===== src/rtl/spi_flash_ctrl.sv =====
// spi_flash_ctrl - SPI byte engine for the UPduino configuration flash.
//
// Moves one byte at a time in SPI mode 0, MSB first. SCK runs at
// clk / (2*CLKDIV). The engine and the PIOS bit-bang path share the flash
// pins; the hw_en control bit selects which one drives them.
//
// Ports
//   clk, resetq                 clock, synchronous active-low reset
//   ctrl_wr                     strobe: write control {auto_next, hw_en, cs_assert}
//                               from wdata[2:0]; wdata[15] clears ovr
//   data_wr                     strobe: transmit wdata[7:0]
//   data_rd                     strobe: CPU consumed rx_data; with auto_next=1
//                               it also starts a 0xFF dummy transfer
//   wdata[15:0]                 CPU write data
//   status[15:0]                {11'd0, hw_en, auto_next, ovr, rx_valid, busy}
//   rx_data[7:0]                last received byte
//   pio_sck/pio_mosi/pio_cs_n   bit-bang requester
//   spi_miso                    flash SDO
//   spi_sck/spi_mosi/spi_cs_n   flash pins
module spi_flash_ctrl #(
  parameter int CLKDIV = 2
) (
  input  logic        clk,
  input  logic        resetq,
  input  logic        ctrl_wr,
  input  logic        data_wr,
  input  logic        data_rd,
  input  logic [15:0] wdata,
  output logic [15:0] status,
  output logic [7:0]  rx_data,
  input  logic        pio_sck,
  input  logic        pio_mosi,
  input  logic        pio_cs_n,
  input  logic        spi_miso,
  output logic        spi_sck,
  output logic        spi_mosi,
  output logic        spi_cs_n
);

  localparam int DW = (CLKDIV > 1) ? $clog2(CLKDIV) : 1;
  localparam logic [DW-1:0] DIV_RELOAD = DW'(CLKDIV - 1);
  localparam logic [DW-1:0] DIV_ZERO   = {DW{1'b0}};
  localparam logic [DW-1:0] DIV_ONE    = DW'(1);

  typedef enum logic [1:0] {
    IDLE = 2'd0,
    LOW  = 2'd1,
    HIGH = 2'd2
  } state_t;

  state_t         state_r;
  logic           busy_r;
  logic           rx_valid_r;
  logic           ovr_r;
  logic [7:0]     rx_data_r;
  logic           cs_assert_r;
  logic           hw_en_r;
  logic           auto_next_r;
  logic [7:0]     shreg_r;
  logic           eng_sck_r;
  logic           rxbit_r;
  logic [2:0]     bitcnt_r;
  logic [DW-1:0]  divcnt_r;

  logic           hw_en_next_s;
  logic           auto_next_next_s;
  logic           start_s;
  logic [7:0]     start_byte_s;

  assign status  = {11'd0, hw_en_r, auto_next_r, ovr_r, rx_valid_r, busy_r};
  assign rx_data = rx_data_r;

  // Start decode: a control write in the same idle cycle takes effect first,
  // so the start qualifies against the incoming hw_en/auto_next values.
  always_comb begin
    hw_en_next_s     = hw_en_r;
    auto_next_next_s = auto_next_r;
    start_s          = 1'b0;
    start_byte_s     = 8'h00;
    if (ctrl_wr && !busy_r) begin
      hw_en_next_s     = wdata[1];
      auto_next_next_s = wdata[2];
    end else begin
      hw_en_next_s     = hw_en_r;
      auto_next_next_s = auto_next_r;
    end
    if (!busy_r && hw_en_next_s) begin
      if (data_wr) begin
        start_s      = 1'b1;
        start_byte_s = wdata[7:0];
      end else if (data_rd && auto_next_next_s) begin
        start_s      = 1'b1;
        start_byte_s = 8'hFF;
      end else begin
        start_s      = 1'b0;
      end
    end else begin
      start_s = 1'b0;
    end
  end

  // Pin mux between the engine and the bit-bang path.
  always_comb begin
    if (hw_en_r) begin
      spi_sck  = eng_sck_r;
      spi_mosi = shreg_r[7];
      spi_cs_n = ~cs_assert_r;
    end else begin
      spi_sck  = pio_sck;
      spi_mosi = pio_mosi;
      spi_cs_n = pio_cs_n;
    end
  end

  // Control register, status flags and the mode-0 shift FSM.
  always_ff @(posedge clk) begin
    if (!resetq) begin
      state_r     <= IDLE;
      busy_r      <= 1'b0;
      rx_valid_r  <= 1'b0;
      ovr_r       <= 1'b0;
      rx_data_r   <= 8'h00;
      cs_assert_r <= 1'b0;
      hw_en_r     <= 1'b0;
      auto_next_r <= 1'b0;
      shreg_r     <= 8'h00;
      eng_sck_r   <= 1'b0;
      rxbit_r     <= 1'b0;
      bitcnt_r    <= 3'd0;
      divcnt_r    <= DIV_ZERO;
    end else begin
      // Control writes landing mid-transfer are discarded and flagged.
      if (ctrl_wr) begin
        if (busy_r) begin
          ovr_r <= 1'b1;
        end else begin
          cs_assert_r <= wdata[0];
          hw_en_r     <= wdata[1];
          auto_next_r <= wdata[2];
          if (wdata[15]) begin
            ovr_r <= 1'b0;
          end
        end
      end
      if (data_wr && busy_r) begin
        ovr_r <= 1'b1;
      end
      // Consumption clears rx_valid; a completion below overrides it.
      if (data_rd) begin
        rx_valid_r <= 1'b0;
      end

      case (state_r)
        IDLE: begin
          if (start_s) begin
            shreg_r   <= start_byte_s;
            busy_r    <= 1'b1;
            bitcnt_r  <= 3'd7;
            divcnt_r  <= DIV_RELOAD;
            eng_sck_r <= 1'b0;
            state_r   <= LOW;
          end
        end
        LOW: begin
          if (divcnt_r == DIV_ZERO) begin
            eng_sck_r <= 1'b1;
            rxbit_r   <= spi_miso;
            divcnt_r  <= DIV_RELOAD;
            state_r   <= HIGH;
          end else begin
            divcnt_r <= divcnt_r - DIV_ONE;
          end
        end
        HIGH: begin
          if (divcnt_r == DIV_ZERO) begin
            eng_sck_r <= 1'b0;
            shreg_r   <= {shreg_r[6:0], rxbit_r};
            if (bitcnt_r == 3'd0) begin
              state_r    <= IDLE;
              busy_r     <= 1'b0;
              rx_data_r  <= {shreg_r[6:0], rxbit_r};
              rx_valid_r <= 1'b1;
            end else begin
              bitcnt_r <= bitcnt_r - 3'd1;
              divcnt_r <= DIV_RELOAD;
              state_r  <= LOW;
            end
          end else begin
            divcnt_r <= divcnt_r - DIV_ONE;
          end
        end
        default: begin
          state_r   <= IDLE;
          busy_r    <= 1'b0;
          eng_sck_r <= 1'b0;
        end
      endcase
    end
  end

endmodule


===== config.mk =====
export PLATFORM = asap7
export DESIGN_NAME = spi_flash_ctrl
export DESIGN_NICKNAME = d
export VERILOG_FILES = /design/src/rtl/spi_flash_ctrl.sv
export SDC_FILE = /design/constraint.sdc
export NUM_CORES = 1
export LEC_CHECK = 0
export BUFFER_PORTS_ARGS = -buffer_cell BUFx2_ASAP7_75t_R
export CORE_ASPECT_RATIO = 2
export CORE_MARGIN = 1
export CORE_UTILIZATION = 30
export CORNER = TC
export CTS_CLUSTER_SIZE = 8
export DETAILED_ROUTE_END_ITERATION = 6
export PLACE_DENSITY = 0.55
export SLEW_MARGIN = 20
export SYNTH_ARGS = -nofsm -noshare
export SYNTH_HDL_FRONTEND = slang
export SYNTH_SLANG_ARGS = --single-unit

===== constraint.sdc =====
# times in ps, capacitances in fF
create_clock -name clk -period 230 [get_ports clk]
set_clock_uncertainty 5 [all_clocks]
set_input_delay 11.5 -clock clk [delete_from_list [all_inputs] [get_ports clk]]
set_output_delay 11.5 -clock clk [all_outputs]
set_load 5 [all_outputs]

===== asap7_excerpts/config.mk =====
# Excerpt of asap7/config.mk
# A value set with ?= is a default, which the design's own settings replace.
export DONT_USE_CELLS          = *x1p*_ASAP7* *xp*_ASAP7*
export DONT_USE_CELLS          += SDF* ICG*
export MIN_ROUTING_LAYER       ?= M2
export MIN_CLK_ROUTING_LAYER   ?= M4
export MAX_ROUTING_LAYER       ?= M7

===== asap7_excerpts/tech.lef =====
# Excerpt of asap7/lef/asap7_tech_1x_201209.lef
LAYER M1
  TYPE ROUTING ;
  DIRECTION VERTICAL ;
  PITCH 0.036 ;
  WIDTH 0.018 ;
END M1
LAYER M2
  TYPE ROUTING ;
  DIRECTION HORIZONTAL ;
  WIDTH 0.018 ;
  PITCH 0.045 0.036 ;
END M2
LAYER M3
  TYPE ROUTING ;
  DIRECTION VERTICAL ;
  PITCH 0.036 ;
  WIDTH 0.018 ;
END M3
LAYER M4
  TYPE ROUTING ;
  DIRECTION HORIZONTAL ;
  PITCH 0.048 ;
  WIDTH 0.024 ;
END M4
LAYER M5
  TYPE ROUTING ;
  DIRECTION VERTICAL ;
  PITCH 0.048 ;
  WIDTH 0.024 ;
END M5
LAYER M6
  TYPE ROUTING ;
  DIRECTION HORIZONTAL ;
  PITCH 0.064 ;
  WIDTH 0.032 ;
END M6
LAYER M7
  TYPE ROUTING ;
  DIRECTION VERTICAL ;
  PITCH 0.064 ;
  WIDTH 0.032 ;
  TYPE ROUTING ;
  DIRECTION VERTICAL ;
END M7
# Excerpt of asap7/lef/asap7sc7p5t_28_R_1x_220121a.lef
SITE asap7sc7p5t
  CLASS CORE ;
  SIZE 0.054 BY 0.270 ;
END asap7sc7p5t

===== asap7_excerpts/setRC.tcl =====
# Excerpt of asap7/setRC.tcl
# Resistance in kohm and capacitance in fF, per um of wire. Final timing uses extracted values instead.
set_layer_rc -layer M2 -resistance 4.62311E-02 -capacitance 1.84542E-01
set_layer_rc -layer M3 -resistance 3.63251E-02 -capacitance 1.53955E-01
set_layer_rc -layer M4 -resistance 2.03083E-02 -capacitance 1.89434E-01
set_layer_rc -layer M5 -resistance 1.93005E-02 -capacitance 1.71593E-01
set_layer_rc -layer M6 -resistance 1.18619E-02 -capacitance 1.76146E-01
set_layer_rc -layer M7 -resistance 1.25311E-02 -capacitance 1.47030E-01
set_wire_rc -signal -resistance 3.23151E-02 -capacitance 1.73323E-01
set_wire_rc -clock -resistance 5.13971E-02 -capacitance 1.44549E-01

===== asap7_excerpts/cells.lib =====
/* An excerpt, not the whole library; the values are those that the flow read. It holds, for a
   selection of cell families, the type with the most instances after synthesis of the first run. It
   also covers part of the worst setup path after synthesis of the first run. Some of that path's
   arcs have their delay table, in full. All files have the units and conditions of the first.
   Everything else is left out. */
/* asap7/lib/NLDM/asap7sc7p5t_INVBUF_RVT_TT_nldm_220122.lib.gz */
library (asap7sc7p5t_INVBUF_RVT_TT_nldm_211120) {
  delay_model : table_lookup;
  capacitive_load_unit (1,ff);
  leakage_power_unit : "1pW";
  time_unit : "1ps";
  voltage_unit : "1V";
  nom_temperature : 25;
  nom_voltage : 0.7;
  operating_conditions (PVT_0P7V_25C) {
    process : 1;
    temperature : 25;
    voltage : 0.7;
  }
  cell (BUFx2_ASAP7_75t_R) {
    area : 0.0729;
    leakage_power () {
      value : 136.426;
    }
    pin (Y) {
      direction : output;
      function : "A";
    }
    pin (A) {
      direction : input;
      capacitance : 0.534279;
      rise_capacitance : 0.534279;
      fall_capacitance : 0.53423;
    }
  }
  cell (INVx1_ASAP7_75t_R) {
    area : 0.04374;
    leakage_power () {
      value : 51.1588;
    }
    pin (Y) {
      direction : output;
      function : "!A";
    }
    pin (A) {
      direction : input;
      capacitance : 0.619928;
      rise_capacitance : 0.619928;
      fall_capacitance : 0.619647;
    }
  }
}
/* asap7/lib/NLDM/asap7sc7p5t_OA_RVT_TT_nldm_211120.lib.gz */
library (asap7sc7p5t_OA_RVT_TT_nldm_211120) {
  lu_table_template (delay_template_7x7_x1) {
    variable_1 : input_net_transition;
    variable_2 : total_output_net_capacitance;
  }
  cell (OA211x2_ASAP7_75t_R) {
    area : 0.11664;
    leakage_power () {
      value : 158.446;
    }
    pin (Y) {
      direction : output;
      function : "(A1 * B * C) + (A2 * B * C)";
    }
    pin (A1) {
      direction : input;
      capacitance : 0.488092;
      rise_capacitance : 0.483123;
      fall_capacitance : 0.488092;
    }
    pin (A2) {
      direction : input;
      capacitance : 0.516908;
      rise_capacitance : 0.516651;
      fall_capacitance : 0.516908;
    }
    pin (B) {
      direction : input;
      capacitance : 0.393812;
      rise_capacitance : 0.393812;
      fall_capacitance : 0.387549;
    }
    pin (C) {
      direction : input;
      capacitance : 0.404454;
      rise_capacitance : 0.404454;
      fall_capacitance : 0.395856;
    }
  }
  cell (OAI21x1_ASAP7_75t_R) {
    area : 0.11664;
    pin (Y) {
      direction : output;
      function : "(!A1 * !A2) + (!B)";
      timing () {
        related_pin : "A2";
        timing_sense : negative_unate;
        timing_type : combinational;
        cell_fall (delay_template_7x7_x1) {
          index_1 ("5, 10, 20, 40, 80, 160, 320");
          index_2 ("0.72, 1.44, 2.88, 5.76, 11.52, 23.04, 46.08");
          values ( \
            "7.93771, 10.0274, 14.1564, 22.3488, 38.6922, 71.3622, 136.674", \
            "9.15038, 11.2579, 15.4091, 23.6117, 39.9646, 72.624, 137.934", \
            "11.1191, 13.4981, 17.8524, 26.0543, 42.4635, 75.1129, 140.378", \
            "14.0621, 16.9359, 21.9755, 30.9006, 47.2554, 79.7916, 145.194", \
            "17.9028, 21.7487, 28.0838, 38.6772, 56.7831, 89.4328, 155.082", \
            "22.6691, 27.8013, 36.4449, 50.1675, 72.1214, 108.749, 174.267", \
            "28.2211, 35.3071, 47.0391, 65.5644, 94.2023, 138.655, 212.516" \
          );
        }
      }
    }
    pin (A1) {
      direction : input;
      capacitance : 1.1124;
      rise_capacitance : 1.1124;
      fall_capacitance : 1.09705;
    }
    pin (A2) {
      direction : input;
      capacitance : 0.952497;
      rise_capacitance : 0.952497;
      fall_capacitance : 0.952422;
    }
    pin (B) {
      direction : input;
      capacitance : 1.25069;
      rise_capacitance : 1.24855;
      fall_capacitance : 1.25069;
    }
  }
}
/* asap7/lib/NLDM/asap7sc7p5t_SEQ_RVT_TT_nldm_220123.lib */
library (asap7sc7p5t_SEQ_RVT_TT_nldm_220123) {
  cell (DFFHQNx1_ASAP7_75t_R) {
    area : 0.2916;
    leakage_power () {
      value : 229.737;
    }
    pin (QN) {
      direction : output;
      function : "IQN";
    }
    pin (CLK) {
      direction : input;
      capacitance : 0.474736;
      rise_capacitance : 0.474467;
      fall_capacitance : 0.474736;
    }
    pin (D) {
      direction : input;
      capacitance : 0.558822;
      rise_capacitance : 0.558822;
      fall_capacitance : 0.555706;
    }
    ff (IQN,IQNN) {
      clocked_on : "CLK";
      next_state : "!D";
    }
  }
}
/* asap7/lib/NLDM/asap7sc7p5t_SIMPLE_RVT_TT_nldm_211120.lib.gz */
library (asap7sc7p5t_SIMPLE_RVT_TT_nldm_211120) {
  lu_table_template (delay_template_7x7_x1) {
    variable_1 : input_net_transition;
    variable_2 : total_output_net_capacitance;
  }
  cell (NAND2x1_ASAP7_75t_R) {
    area : 0.08748;
    leakage_power () {
      value : 91.2355;
    }
    pin (Y) {
      direction : output;
      function : "(!A) + (!B)";
    }
    pin (A) {
      direction : input;
      capacitance : 0.990183;
      rise_capacitance : 0.990183;
      fall_capacitance : 0.953971;
    }
    pin (B) {
      direction : input;
      capacitance : 0.990331;
      rise_capacitance : 0.988843;
      fall_capacitance : 0.990331;
    }
  }
  cell (NAND2x2_ASAP7_75t_R) {
    area : 0.1458;
    pin (Y) {
      direction : output;
      function : "(!A) + (!B)";
      timing () {
        related_pin : "B";
        timing_sense : negative_unate;
        timing_type : combinational;
        cell_rise (delay_template_7x7_x1) {
          index_1 ("5, 10, 20, 40, 80, 160, 320");
          index_2 ("1.44, 2.88, 5.76, 11.52, 23.04, 46.08, 92.16");
          values ( \
            "8.55846, 11.6375, 17.5814, 29.141, 52.0179, 97.6616, 188.907", \
            "10.295, 13.3457, 19.2224, 30.8196, 53.7091, 99.3381, 190.594", \
            "13.4508, 16.9193, 22.8014, 34.3481, 57.3793, 103.087, 194.19", \
            "17.9853, 22.6464, 30.0821, 42.0118, 64.8345, 110.384, 201.503", \
            "24.4276, 30.8978, 40.9095, 56.0028, 79.8764, 125.16, 216.191", \
            "33.6499, 42.5444, 56.2274, 77.4247, 108.551, 155.981, 247.081", \
            "47.8284, 59.1631, 78.1231, 107.036, 149.713, 212.42, 307.624" \
          );
        }
      }
    }
    pin (A) {
      direction : input;
      capacitance : 1.92205;
      rise_capacitance : 1.92205;
      fall_capacitance : 1.84754;
    }
    pin (B) {
      direction : input;
      capacitance : 2.03952;
      rise_capacitance : 2.03814;
      fall_capacitance : 2.03952;
    }
  }
}

; ---- Word-level counts from Yosys, hierarchy flattened
; Index checks and enable logic that the tools add are counted.
[op_classes]
addsub = 2
n_eq_ne = 7
mux = 43
bitwise = 4
reduce_logical = 20
[ops]
columns = operator, n
row1 = two-way mux 8 bit, 5
row2 = two-way mux 1 bit, 26
row3 = one-hot mux 8 bit (2 select lines), 1
row4 = != test 2 bit (second input constant), 5
row5 = two-way mux 3 bit, 3
row6 = one-hot mux 1 bit (3 select lines), 3
row7 = AND reduction 3 bit, 3
row8 = AND reduction 2 bit, 4
row9 = AND reduction 4 bit, 2
row10 = two-way mux 2 bit, 3
row11 = one-hot mux 2 bit (3 select lines), 1
row12 = one-hot mux 3 bit (2 select lines), 1
row13 = nonzero test 3 bit, 2
row14 = logical AND 1 bit, 4
row15 = NOT 1 bit, 4
row16 = nonzero test 2 bit, 2
row17 = logical NOT 3 bit, 1
row18 = subtractor 3 x 1 -> 3 bit (second input constant), 1
row19 = equality test 2 x 1 -> 1 bit (second input constant), 1
row20 = equality test 2 bit (second input constant), 1
row21 = logical NOT 2 bit, 1
row22 = logical NOT 1 bit, 1
row23 = subtractor 1 bit (second input constant), 1
[word_totals]
ff_bits = 30
inputBits = 25
out_inout_bits = 27
elab_cells = 89

; ---- Logic depth before layout (Yosys ltp)
; Gate-level depths: netlist of the first run.
[logic_depth]
word_depth = 9
depth_mapped = 7
mapped_depth_nobuf = 5

; ---- Worst setup path after synthesis of the first run
; No wires, ideal clock.
[synth_timing]
path_kind = register to register
start = register busy_r
end = register shreg_r[0]
setup_ps = 20.1
arrival_time_ps = 237.9
required_ps = 204.9
path_slack_ps = -33.1
path_stages_with_launch = 6
n_path_buf = 0
period_less_slack_ps = 263.1
path_cell_list = DFFHQNx1 -> NAND2x1 -> AO31x2 -> OAI21x1 -> NAND2x2 -> OA211x2
[synth_between]
elab_chain_len = 9
elab_cells_between_ends = 16
cone_classes = 1 x eq/ne / 10 x mux / 5 x reduce/logical
[synth_lines]
columns = item, line_no
row1 = start: declaration, 52  ; logic busy_r;
row2 = start signal: assignment, 119  ; busy_r <= 1'b0;
row3 = start signal: assignment, 157  ; busy_r <= 1'b1;
row4 = start signal: assignment, 180  ; busy_r <= 1'b0;
row5 = logical NOT 1 bit *, "80, 87"
row6 = logical AND 1 bit, 80  ; if (ctrl_wr && !busy_r) begin
row7 = two-way mux 1 bit, 80
row8 = logical AND 1 bit, 91  ; end else if (data_rd && auto_next_next_s) begin
row9 = two-way mux 8 bit or two-way mux 1 bit (tied branches), 91
row10 = two-way mux 8 bit or two-way mux 1 bit (tied branches), 88  ; if (data_wr) begin
row11 = two-way mux 8 bit or two-way mux 1 bit (tied branches), 87  ; if (!busy_r && hw_en_next_s) begin
row12 = two-way mux 8 bit or != test 2 bit (tied branches), -
row13 = one-hot mux 8 bit (2 select lines) or AND reduction 3 bit (tied branches), -
row14 = end signal: assignment, 156  ; shreg_r <= start_byte_s;
row15 = end signal: assignment, 177  ; shreg_r <= {shreg_r[6:0], rxbit_r};
row16 = end: declaration, 59  ; logic [7:0] shreg_r;
; Mark *: on every way between the ends. The rest lies on a longest branch, timed or not. The select of a mux whose other input is x is not followed.
; A chain may end at the register's enable or synchronous reset.

; ---- Worst setup path in the final report of the first run
[layout_timing]
start = register busy_r
end = register shreg_r[6]
; Same word-level chain as after synthesis.

; ---- Use of the excerpt's cells after synthesis of the first run
[synth_cells_by_type]
columns = lib_cell, n, area_um2
row1 = INVx1, 36, 1.575
row2 = OA211x2, 31, 3.616
row3 = DFFHQNx1, 29, 8.456
row4 = BUFx2, 23, 1.677
row5 = NAND2x1, 13, 1.137
row6 = OAI21x1, 2, 0.233
row7 = NAND2x2, 1, 0.146
row8 = other types (17), 64, 6.926
row9 = all cells, 199, 23.765

; ---- Cell delays on the worst setup path before layout of the first run
; No wires, ideal clock.
[synth_launch]
path_kind = register to register
launch_clk_at_ps = 0.0
[synth_path_arcs]
columns = lib_cell, pins, edges, input_transition_ps, fanout, load_cap_fF, arc_delay_ps, out_arrival_ps
row1 = DFFHQNx1, CLK->QN, rise->fall, 0.0, 6, 4.21, 62.9, 62.9
row2 = NAND2x1, A->Y, fall->rise, 43.3, 7, 5.54, 44.0, 107.0
row3 = AO31x2, A3->Y, rise->rise, 59.4, 10, 5.67, 39.1, 146.0
row4 = OAI21x1, A2->Y, rise->fall, 30.8, 10, 6.84, 31.7, 177.8
row5 = NAND2x2, B->Y, fall->rise, 48.3, 9, 4.58, 29.1, 206.8
row6 = OA211x2, A2->Y, rise->rise, 32.9, 1, 0.56, 31.1, 237.9
[synth_path_end]
arrival_time_ps = 237.9
required_ps = 204.9
path_slack_ps = -33.1

==> impl_results.md, run 1 <==
* Final hold vios at 0
* First-pass GRT wire length at 835 microns
* Worst Max-Slew Pin Slew at 92.5 ps
* Yosys Warn Count at 1
* TritonRoute pass-1 iters at 4
* Avg WL per Cell at 1.54 microns
* PD cells at 13600 mW/mm^2
* RSZ-0062 raised after global routing: yes
* Ratio of cells with drive above 1 in the final layout at 53.6%
* Total power at 0.000453 W
* Worst Setup Slack, final at -17.7 ps
* Post-Place Worst Slack at -18.6 ps
* Final WL at 552 microns
* Post-synthesis simple-gate area fraction at 15.6%
* F_max at 4.04 GHz
* Required time worst endpoint at 274 ps
* GRT Residual Overflow at 0
* Number of buffers created by CTS at 5
* R2R depth at 7
* Post-Synthesis Cells at 199
* Crit path max-delay family: compound AO/OA/AOI/OAI gates
* Area after DPL at 29.5 sq um
* Slew Limit Fails at 0
* CTS tree: built
* Post-synthesis compound-gate area fraction at 33.4%
* Synth cell types at 24
* Die Y at 14.6 microns
* Hpwl dp at 379 microns
* CP Capture Type: flip-flop
* IO Pins at 52
* Worst vdd ir at 2.70 mV
* Max cap viols at 0
* Gpl congestion at 0.506
* XOR/XNOR Fraction of Synth Area at 0%
* Buf/Inv on CP at 2
* Worst hold path type: in2reg
* CTS sink cnt at 29
* Post-route cell area at 33.3 sq um
* Clock transition at path regs at 20 ps
* Failing checks: negative setup slack
* Crit path top cell by count: OA211x2
* Register area share after synthesis at 35.6%
* Outcome: complete, but fails checks
* Initial DRC count at 30
* Largest net degree at the start of global routing at 31
* Leak pwr at 32.8 nW
* Largest fanout on the critical path at 5
* Mapped Area at 23.8 sq um
* Rel. slew slack at 71.1%
* Main combinational cell family by area after synthesis: compound AO/OA/AOI/OAI gates
* Vias per cell at 5.28
* Via count at 1894
* Setup violators final at 20
* Crit share post-route at 108%
* Clk root buf: BUFx4
* Clk buf depth at 2
* R2r setup slk at -18 ps
* Critical R2R Launch: busy_r$_SDFFE_PN0P_
* Die Area at 121 sq um
* Initial Utilization at 30.5%
* GRT Total Usage at 5.58%
* Crit-path cells: BUFx3 > NAND2x2 > AO31x2 > BUFx6f > OA211x2 > AO221x1 > OA211x2
* PortBufs at 33
* Detail Route Antenna Nets at 0
* Hold_sp: wdata[2]
* Yosys reg bits at 29
* Reg2Reg Capture Point: shreg_r[6]$_SDFFE_PN0P_
* Vias in the first global route at 1881
* H-Tree Level Count at 2
* DRC viols at 0
* Hold path depth at 3
* WP data arrival at 292 ps
* Final hold slack at 3.27 ps
* Area of the core at 77.8 sq um
* Hold Path Sink: auto_next_r$_SDFFE_PN0P_
* Area share of fa/ha/maj cells after synthesis at 0%
* Rows at 46
* Antenna Cells at 0
* Period minus WS final at 248 ps
* CP startpoint kind: flip-flop
* Slowest library cell on the worst path: DFFHQNx1
* Crit path kind: reg2reg
* Clock Latency Late Sink at 55 ps
* # fillers at 413
* Syn_area_per_cell at 0.119 sq um
* DIE WIDTH at 8.29 microns
* Crit path largest cell delay at 58 ps
* NumNets Final at 291
* Synth-to-layout area growth at 39.9%
registers in the layout, summed over array words and instances (netlist names):
register     flops
ovr_r            1
divcnt_r         1
busy_r           1
rx_valid_r       1
rxbit_r          1
hw_en_r          1
state_r          1
cs_assert_r      1
bitcnt_r         3
auto_next_r      1
shreg_r          8
eng_sck_r        1
rx_data          8
Yosys cell counts, drive strengths merged:
cell / instances / area share (%)
TIELO: 1 / 0.18
AND2: 10 / 3.7
AOI22: 8 / 4.9
AO221: 8 / 4.9
AO21: 5 / 1.8
OA21: 6 / 2.6
AOI21: 3 / 1.5
AO32: 1 / 0.49
OR4: 2 / 0.86
NOR2: 4 / 1.5
AO31: 1 / 0.98
DFFHQN: 29 / 36
OR2: 1 / 0.37
OA211: 31 / 15
AND4: 2 / 0.86
OAI21: 2 / 0.98
NAND2: 14 / 5.4
BUF: 27 / 8.7
OR3: 4 / 1.5
INV: 36 / 6.6
AND3: 4 / 1.5
metal layers:
metal / global-route usage (%) / vias to the layer above / routed length [microns]
M6: 0 / 0 / 0
M1: - / 799 / -
M2: 8.73 / 1006 / 172
M3: 13.3 / 64 / 317
M7: 0 / - / 0
M5: 2.79 / 0 / 28
M4: 2.05 / 25 / 33
cells by family after synthesis:
| group | after synthesis |
|---|---|
| AO/OA/AOI/OAI | 65 |
| buffers and inverters | 63 |
| AND/OR/NAND/NOR | 41 |
| flip-flops | 29 |
| other | 1 |
per-stage QoR:
| step | TNS, ps | instances | utilization, % |
|---|---|---|---|
| after floorplan | -333 | 209 | - |
| after global placement | -300 | 330 | 37.9 |
| after detailed placement | -312 | 330 | 37.9 |
| after CTS | -158 | 353 | 41.2 |
| after global routing | -332 | 359 | 42.7 |
| final | -198 | 359 | 42.7 |
how the worst max path moves through the flow:
stage / from / to / slack [ps] / depth (start not counted)
2_1_floorplan: busy_r$_SDFFE_PN0P_ / shreg_r[0]$_SDFFE_PN0P_ / -32 / 5
3_3_place_gp: busy_r$_SDFFE_PN0P_ / shreg_r[7]$_SDFFE_PN0P_ / -20 / 7
3_5_place_dp: busy_r$_SDFFE_PN0P_ / shreg_r[7]$_SDFFE_PN0P_ / -19 / 7
4_1_cts: busy_r$_SDFFE_PN0P_ / shreg_r[1]$_SDFFE_PN0P_ / -16 / 7
5_1_grt: busy_r$_SDFFE_PN0P_ / shreg_r[0]$_SDFFE_PN0P_ / -25 / 7
6_report: busy_r$_SDFFE_PN0P_ / shreg_r[6]$_SDFFE_PN0P_ / -18 / 7
tightest hold or removal path, cell delays in order:
cell,delay (ps)
BUFx2,15
BUFx2,19
OA211x2,31
report_power, final:
part / leakage (nW) / internal, W / switching, W
sequential: 6.45 / 0.000169 / 0.00000659
clock: 1.28 / 0.0000797 / 0.0000552
combinational: 25.1 / 0.0000693 / 0.0000725
cell type report:
cell class	instances	area [sq um]	share of cell area [%]
Clock buffer	8	0.991	2.98
Inverter	36	1.66	5.00
Multi-Input combinational cell	110	12.7	38.1
Sequential cell	29	8.46	25.4
Tap cell	92	2.68	8.07
Tie cell	11	0.481	1.45
Timing Repair Buffer	73	6.31	19.0
layout by cell type, fill, tap and decap left out, drive strengths merged:
master,n
AND2,10
OA211,31
DFFHQN,29
TIELO,11
OAI21,3
AO32,1
AND4,2
AO221,8
AOI21,3
AOI22,8
OR3,4
BUF,81
NAND2,15
AO21,5
OR4,2
OA21,6
OR2,3
INV,36
AO31,1
AND3,4
NOR2,4
repair_timing:
action,4_1_cts,5_1_grt
hold buffers,5,1
cloned,4,3
hold endpoints to repair,5,1
gates resized for setup,13,19
endpoints found under the setup margin,25,26
setup buffers,6,2
pin swaps,6,15
(Power assumes the default switching activity.)
==> inputs of run 2 (changes only) <==
- ABC_AREA: default -> 1
- PLACE_DENSITY: 0.55 -> 0.54
==> run 2 against run 1 <==
The flow still finishes with violations (negative setup slack). Core utilization shrank 1.6 points. Count of clock-buffer cells in the layout is the same. Global-route usage shrank 0.18 points. Setup slack gained 16 ps. Cell area grew 8.7%. Hold slack lost 1.7 ps. Register-to-register slack gained 16 ps. Combinational power grew 97%. Synthesized cell count grew 16%. Flip-flop and latch count is the same. Routed wire length shrank 2.7%. Synthesized area grew 13%. Largest cell class unchanged.
==> impl_results.md, run 2 <==
* Outcome: complete, but fails checks
* Failing checks: negative setup slack
* Die Area at 134 sq um (+10%)
* IO Pins at 52 (unchanged)
* NumNets Final at 323 (+11%)
* Worst Max-Slew Pin Slew at 129 ps (+36.2 ps)
* Hpwl dp at 442 microns (+17%)
* Largest fanout on the critical path at 10 (+5)
* Synth-to-layout area growth at 34.6%
* Cell taking the most area after synthesis: DFFHQNx1
* Post-Synthesis Cells at 230 (+16%)
* Crit share post-route at 101% (-6.9 points)
* First-pass GRT wire length at 893 microns (+6.9%)
* GRT Total Usage at 5.41% (-0.18 points)
* RSZ-0062 raised after global routing: yes
* Worst hold path type: in2reg
* Final WL at 537 microns (-2.7%)
* Setup TNS at -7.17 ps (+191 ps)
* GRT Residual Overflow at 0 (unchanged)
* F_max at 4.31 GHz (+6.8%)
* Asr flop ratio synth at 0% (unchanged)
* Leak pwr at 33.1 nW (+0.93%)
* Vias in the first global route at 2084 (+11%)
* Die Y at 15.4 microns (+5.4%)
* Initial Utilization at 30.6% (about the same)
* Most frequent cells in the layout: BUFx2 (47), INVx1 (38), OAI21x1 (31), DFFHQNx1 (29)
* Clk root buf: BUFx4
* Final Non-Filler Cells at 397 (+11%)
* Avg WL per Cell at 1.35 microns (-12%)
* Yosys Warn Count at 1 (unchanged)
* TritonRoute pass-1 iters at 2 (-2)
* Top post-synthesis cells by count: INVx1 (38), OAI21x1 (31), DFFHQNx1 (29)
* Yosys reg bits at 29 (unchanged)
* Seq. cell area at 8.46 sq um (unchanged)
* Vias per cell at 4.93 (-6.5%)
* Synth cell types at 18 (-25%)
* H-Tree Level Count at 2 (unchanged)
* Clock Latency Late Sink at 55 ps (about the same)
* # fillers at 499 (+21%)
* Slew Limit Fails at 0 (unchanged)
* Most numerous cell in the Yosys netlist: INVx1
* Rel. slew slack at 59.8% (-11 points)
* CP Capture Type: flip-flop
* Period minus WS final at 232 ps (-15.9 ps)
* Via count at 1959 (+3.4%)
* Required time worst endpoint at 273 ps (about the same)
* Area of the core at 87.9 sq um (+13%)
* PD cells at 18100 mW/mm^2 (+33%)
* Mapped Area at 26.9 sq um (+13%)
* Gpl congestion at 0.487 (-3.8%)
* Ratio of cells with drive above 1 in the final layout at 41.5% (-12 points)
* Crit path kind: reg2reg
* Final hold vios at 0 (unchanged)
* Top cells by area, synth: DFFHQNx1 (31%), OAI21x1 (13%), AOI21x1 (9.1%), OA21x2 (8.7%), NAND3x1 (7.2%)
* Setup violators final at 9 (-55%)
* CTS sink cnt at 29 (unchanged)
* Max cap viols at 0 (unchanged)
* PortBufs at 33 (unchanged)
* Worst Setup Slack, final at -1.88 ps (+15.9 ps)
* DIE WIDTH at 8.69 microns (+4.8%)
* Clock transition at path regs at 20 ps (about the same)
* DRC viols at 0 (unchanged)
* CTS tree: built
* Clk buf depth at 2 (unchanged)
* Initial DRC count at 19 (-37%)
* Synth top area share at 31.5% (-4.1 points)
* Total power at 0.000653 W (+44%)
* Detail Route Antenna Nets at 0 (unchanged)
* Register area share after synthesis at 31.5% (-4.1 points)
* WP data arrival at 275 ps (-17 ps)
* Rows at 49 (+6.5%)
* Worst vdd ir at 4.34 mV (+61%)
* Largest net degree at the start of global routing at 15 (-52%)
* Number of buffers created by CTS at 5 (unchanged)
* CP startpoint kind: flip-flop
* Antenna Cells at 0 (unchanged)
* Syn_area_per_cell at 0.117 sq um (-2.2%)
* Most common cell after layout, fill and taps aside: BUFx2
* Post-Place Cells at 372 (+13%)
* Main synth FF type: DFFHQNx1
* Area of the multi-input gates at 14.8 sq um (+17%)
[run 2: cell count changes after synthesis, sizes merged, moves of 8 or more]
cell | before | now
OA211 | 31 | 1
OAI21 | 2 | 31
AOI21 | 3 | 21
OA21 | 6 | 23
NAND3 | 0 | 12
AO221 | 8 | 0
AOI22 | 8 | 0
[run 2: kinds of logic after synthesis]
kind of cell | Yosys count | synth area share, %
AOI/OAI and AO/OA | 84 | 34.4
buffers and inverters | 66 | 14.4
other | 1 | 0.163
and+or+nand+nor | 50 | 19.5
DFF | 29 | 31.5
[run 2: cell type report]
class                   instances  area share, %
inverters                      41           5.24
tie cells                      11           1.33
well taps                      98           7.91
multi-input cells             134           40.9
repair buffers                 76           17.5
flip-flops and latches         29           23.4
clock buffers                   8           3.75
[run 2: critical path: stages (launching register included)]
cell and delay, ps:
DFFHQNx1 63, BUFx3 25, AND3x1 29, OAI21x1 13, AOI21x1 17, OAI21x1 16
BUFx6f 26, OAI21x1 16, AOI21x1 12
[run 2: per-layer routing]
| layer | vias to the layer above | global-route usage (%) | wire length (microns) |
|---|---|---|---|
| M7 | - | 0 | 0 |
| M4 | 32 | 1.65 | 25 |
| M3 | 64 | 12.9 | 301 |
| M6 | 0 | 0 | 0 |
| M2 | 1016 | 8.62 | 175 |
| M1 | 847 | - | - |
| M5 | 0 | 2.84 | 35 |
[run 2: repair_timing]
action                     CTS  global route
setup endpoints to repair   14            22
hold buffers                15             0
pin swaps                    1             1
hold endpoints to repair    10             0
gates resized for setup      1             3
setup buffers                2             0
[run 2: through the flow]
step                      instance area, sq um  hold WS (ps)  util [%]  worst slack [ps]
after floorplan                           27.5          14.0         -             -49.1
after global placement                    33.3          34.6      37.9             -8.95
after detailed placement                  33.3          34.2      37.9             -11.1
after CTS                                 36.1         0.454      41.0             -2.33
after global routing                      36.1          1.12      41.1             -10.3
final                                     36.1          1.58      41.1             -1.88
[run 2: where the power goes]
| part | total, W | switching [W] | leakage, nW | internal [W] |
|---|---|---|---|---|
| clock | 0.000177 | 0.0000585 | 1.93 | 0.000119 |
| sequential | 0.000196 | 0.0000116 | 6.43 | 0.000184 |
| combinational | 0.000280 | 0.000166 | 24.8 | 0.000114 |
| total | 0.000653 | 0.000236 | 33.1 | 0.000417 |
[run 2: final timing paths]
check	startpoint	endpoint	slack [ps]	cells past startpoint
worst max register to register	busy_r$_SDFFE_PN0P_	bitcnt_r[0]$_SDFFE_PN0P_	-2	8
worst max-delay path	busy_r$_SDFFE_PN0P_	bitcnt_r[0]$_SDFFE_PN0P_	-2	8
worst min register to register	rx_data[7]$_SDFFE_PN0P_	rx_data[7]$_SDFFE_PN0P_	62	2
worst min-delay path	data_rd	rx_valid_r$_SDFF_PN0_	2	4
==> inputs of run 3 (changes only) <==
- PLACE_DENSITY: 0.54 -> 0.52
- RECOVER_POWER: default -> 25
- clock period: 230 -> 250 ps (I/O delays scaled with it)
==> run 3 against run 2 <==
Flip-flop and latch count unchanged. Largest power group unchanged. Setup slack better by 13 ps. Count of clock-buffer cells in the layout is 1 lower. Die area unchanged. Cell area fell by 2.9%. The flow now finishes without violations. Global-route usage barely moved. Routed wire length grew 0.74%. Critical path type unchanged. Core utilization down 1.2 points.
==> impl_results.md, run 3 (synthesis results as in run 2) <==
* WP data arrival at 277 ps (+2 ps)
* Detail Route Antenna Nets at 0 (unchanged)
* Crit path kind: reg2reg
* Clock transition at path regs at 22 ps (+2 ps)
* Final WL at 541 microns (+0.74%)
* Via count at 1930 (-1.5%)
* Hold_sp: data_rd
* F_max at 4.19 GHz (-2.8%)
* Hpwl dp at 442 microns (about the same)
* PortBufs at 33 (unchanged)
* Clock Latency Late Sink at 56 ps (about the same)
* Ratio of cells with drive above 1 in the final layout at 39.7% (-1.7 points)
* Max cap viols at 0 (unchanged)
* Number of buffers created by CTS at 5 (unchanged)
* Largest fanout on the critical path at 8 (-2)
* DRT M2 WL at 174 microns (-0.57%)
* Vias per cell at 4.95 (+0.29%)
* Initial DRC count at 15 (-4)
* CP Capture Type: flip-flop
* Seq. cell area at 8.46 sq um (unchanged)
* R2r setup slk at 12 ps (+13 ps)
* Final core utilization at 39.9% (-1.2 points)
* Hold Path Sink: rx_valid_r$_SDFF_PN0_
* GRT Residual Overflow at 0 (unchanged)
* Wire length on M3 at 305 microns (+1.3%)
* Most frequent cells in the layout: BUFx2 (49), INVx1 (37), OAI21x1 (31), DFFHQNx1 (29), OA21x2 (23)
* Crit share post-route at 95.4% (-5.4 points)
* Required time worst endpoint at 289 ps (+16 ps)
* First-pass GRT wire length at 897 microns (+0.45%)
* Routed M4 length at 28 microns (+12%)
* CTS sink cnt at 29 (unchanged)
* Final hold vios at 0 (unchanged)
* H-Tree Level Count at 2 (unchanged)
* CP startpoint kind: flip-flop
* Rows at 49 (unchanged)
* Critical R2R Launch: bitcnt_r[1]$_SDFFE_PN0P_
* Setup violators final at 0 (-9)
* Worst hold path type: in2reg
* TritonRoute pass-1 iters at 2 (unchanged)
* Worst Max-Slew Pin Slew at 67.4 ps (-61.3 ps)
* Outcome: complete, no violations
* GRT Total Usage at 5.45% (+0.045 points)
* Die Y at 15.4 microns (unchanged)
* Area of the core at 87.9 sq um (unchanged)
* Reg2Reg Capture Point: rx_data[6]$_SDFFE_PN0P_
* CTS tree: built
* DIE WIDTH at 8.69 microns (unchanged)
* NumNets Final at 316 (-2.2%)
* RSZ-0062 raised after global routing: no
* Largest net degree at the start of global routing at 15 (unchanged)
* Leak pwr at 31.4 nW (-5.2%)
* # fillers at 481 (-3.6%)
* IO Pins at 52 (unchanged)
* Period minus WS final at 238 ps (+6.56 ps)
* Hold path depth at 4 (unchanged)
* Rel. slew slack at 78.9% (+19 points)
* Synth-to-layout area growth at 30.7%
* Worst vdd ir at 4.99 mV (+15%)
* Most common cell after layout, fill and taps aside: BUFx2
* Die Area at 134 sq um (unchanged)
* Highest metal used: M5
* Slew Limit Fails at 0 (unchanged)
* Avg WL per Cell at 1.39 microns (+2.6%)
* Antenna Cells at 0 (unchanged)
* PD cells at 16000 mW/mm^2 (-11%)
* R2R depth at 7 (-1)
* Vias in the first global route at 2032 (-2.5%)
* Initial Utilization at 30.6% (unchanged)
* Area of the multi-input gates at 14.6 sq um (-1.3%)
* DRC viols at 0 (unchanged)
* Gpl congestion at 0.488 (+0.16%)
* Total power at 0.000563 W (-14%)
* Clk buf depth at 2 (unchanged)
* Clk root buf: BUFx4
-- run 3: changes by cell type in the layout (fill, tap and decap cells not counted), sizes merged --
cell / change
INV: +1
BUF: -8
-- run 3: power by group --
group | switching [W] | total (W) | internal (W)
clock network | 0.0000545 | 0.000139 | 0.0000847
logic | 0.000149 | 0.000244 | 0.0000953
registers | 0.0000105 | 0.000180 | 0.000169
total | 0.000214 | 0.000563 | 0.000349
-- run 3: worst max-delay path, cell delays in order (launching register included) --
cell and delay, ps:
DFFHQNx1 62, AND2x2 33, NAND2x1 26, NOR2x2 21, AND2x4 24, INVx4 11
OA21x2 23, OA21x2 21
-- run 3: cell type report --
| class | count | share of cell area (%) |
|---|---|---|
| well taps | 98 | 8.14 |
| clock inverters | 1 | 0.208 |
| tie cells | 11 | 1.37 |
| inverters | 41 | 5.40 |
| repair buffers | 69 | 16.2 |
| flip-flops and latches | 29 | 24.1 |
| clock buffers | 7 | 3.03 |
| multi-input cells | 134 | 41.6 |
-- run 3: worst max-delay path by stage --
stage / cells after the start / start / end
after global placement: 9 / busy_r$_SDFFE_PN0P_ / shreg_r[4]$_SDFFE_PN0P_
after CTS: 8 / busy_r$_SDFFE_PN0P_ / shreg_r[7]$_SDFFE_PN0P_
after floorplan: 7 / hw_en_r$_SDFFE_PN0P_ / shreg_r[3]$_SDFFE_PN0P_
final: 7 / bitcnt_r[1]$_SDFFE_PN0P_ / rx_data[6]$_SDFFE_PN0P_
after global routing: 7 / bitcnt_r[1]$_SDFFE_PN0P_ / bitcnt_r[2]$_SDFFE_PN0P_
after detailed placement: 9 / busy_r$_SDFFE_PN0P_ / shreg_r[4]$_SDFFE_PN0P_
-- run 3: routing by layer --
metal,vias to the layer above,GRT usage [%]
M2,998,8.64
M1,834,-
M6,0,0
M3,66,13.2
M7,-,0
M5,0,2.71
M4,32,1.71
-- run 3: repair_timing --
action / CTS / global route
setup buffers: 0 / 1
endpoints found under the hold margin: 12 / 0
resized for setup: 0 / 1
hold buffers: 15 / 0
endpoints found under the setup margin: 0 / 11
-- run 3: metrics by stage --
step	setup TNS [ps]	instance area, sq um	cells	hold WS [ps]	setup WS [ps]
finish	0	35.1	390	1.58	11.6
global route	0	35.1	390	0.424	1.52
CTS	0	35.0	389	1.06	6.30
detailed placement	0	32.8	366	35.3	5.81
global placement	0	32.8	366	35.6	6.27
floorplan	-313	27.5	240	15.0	-29.1
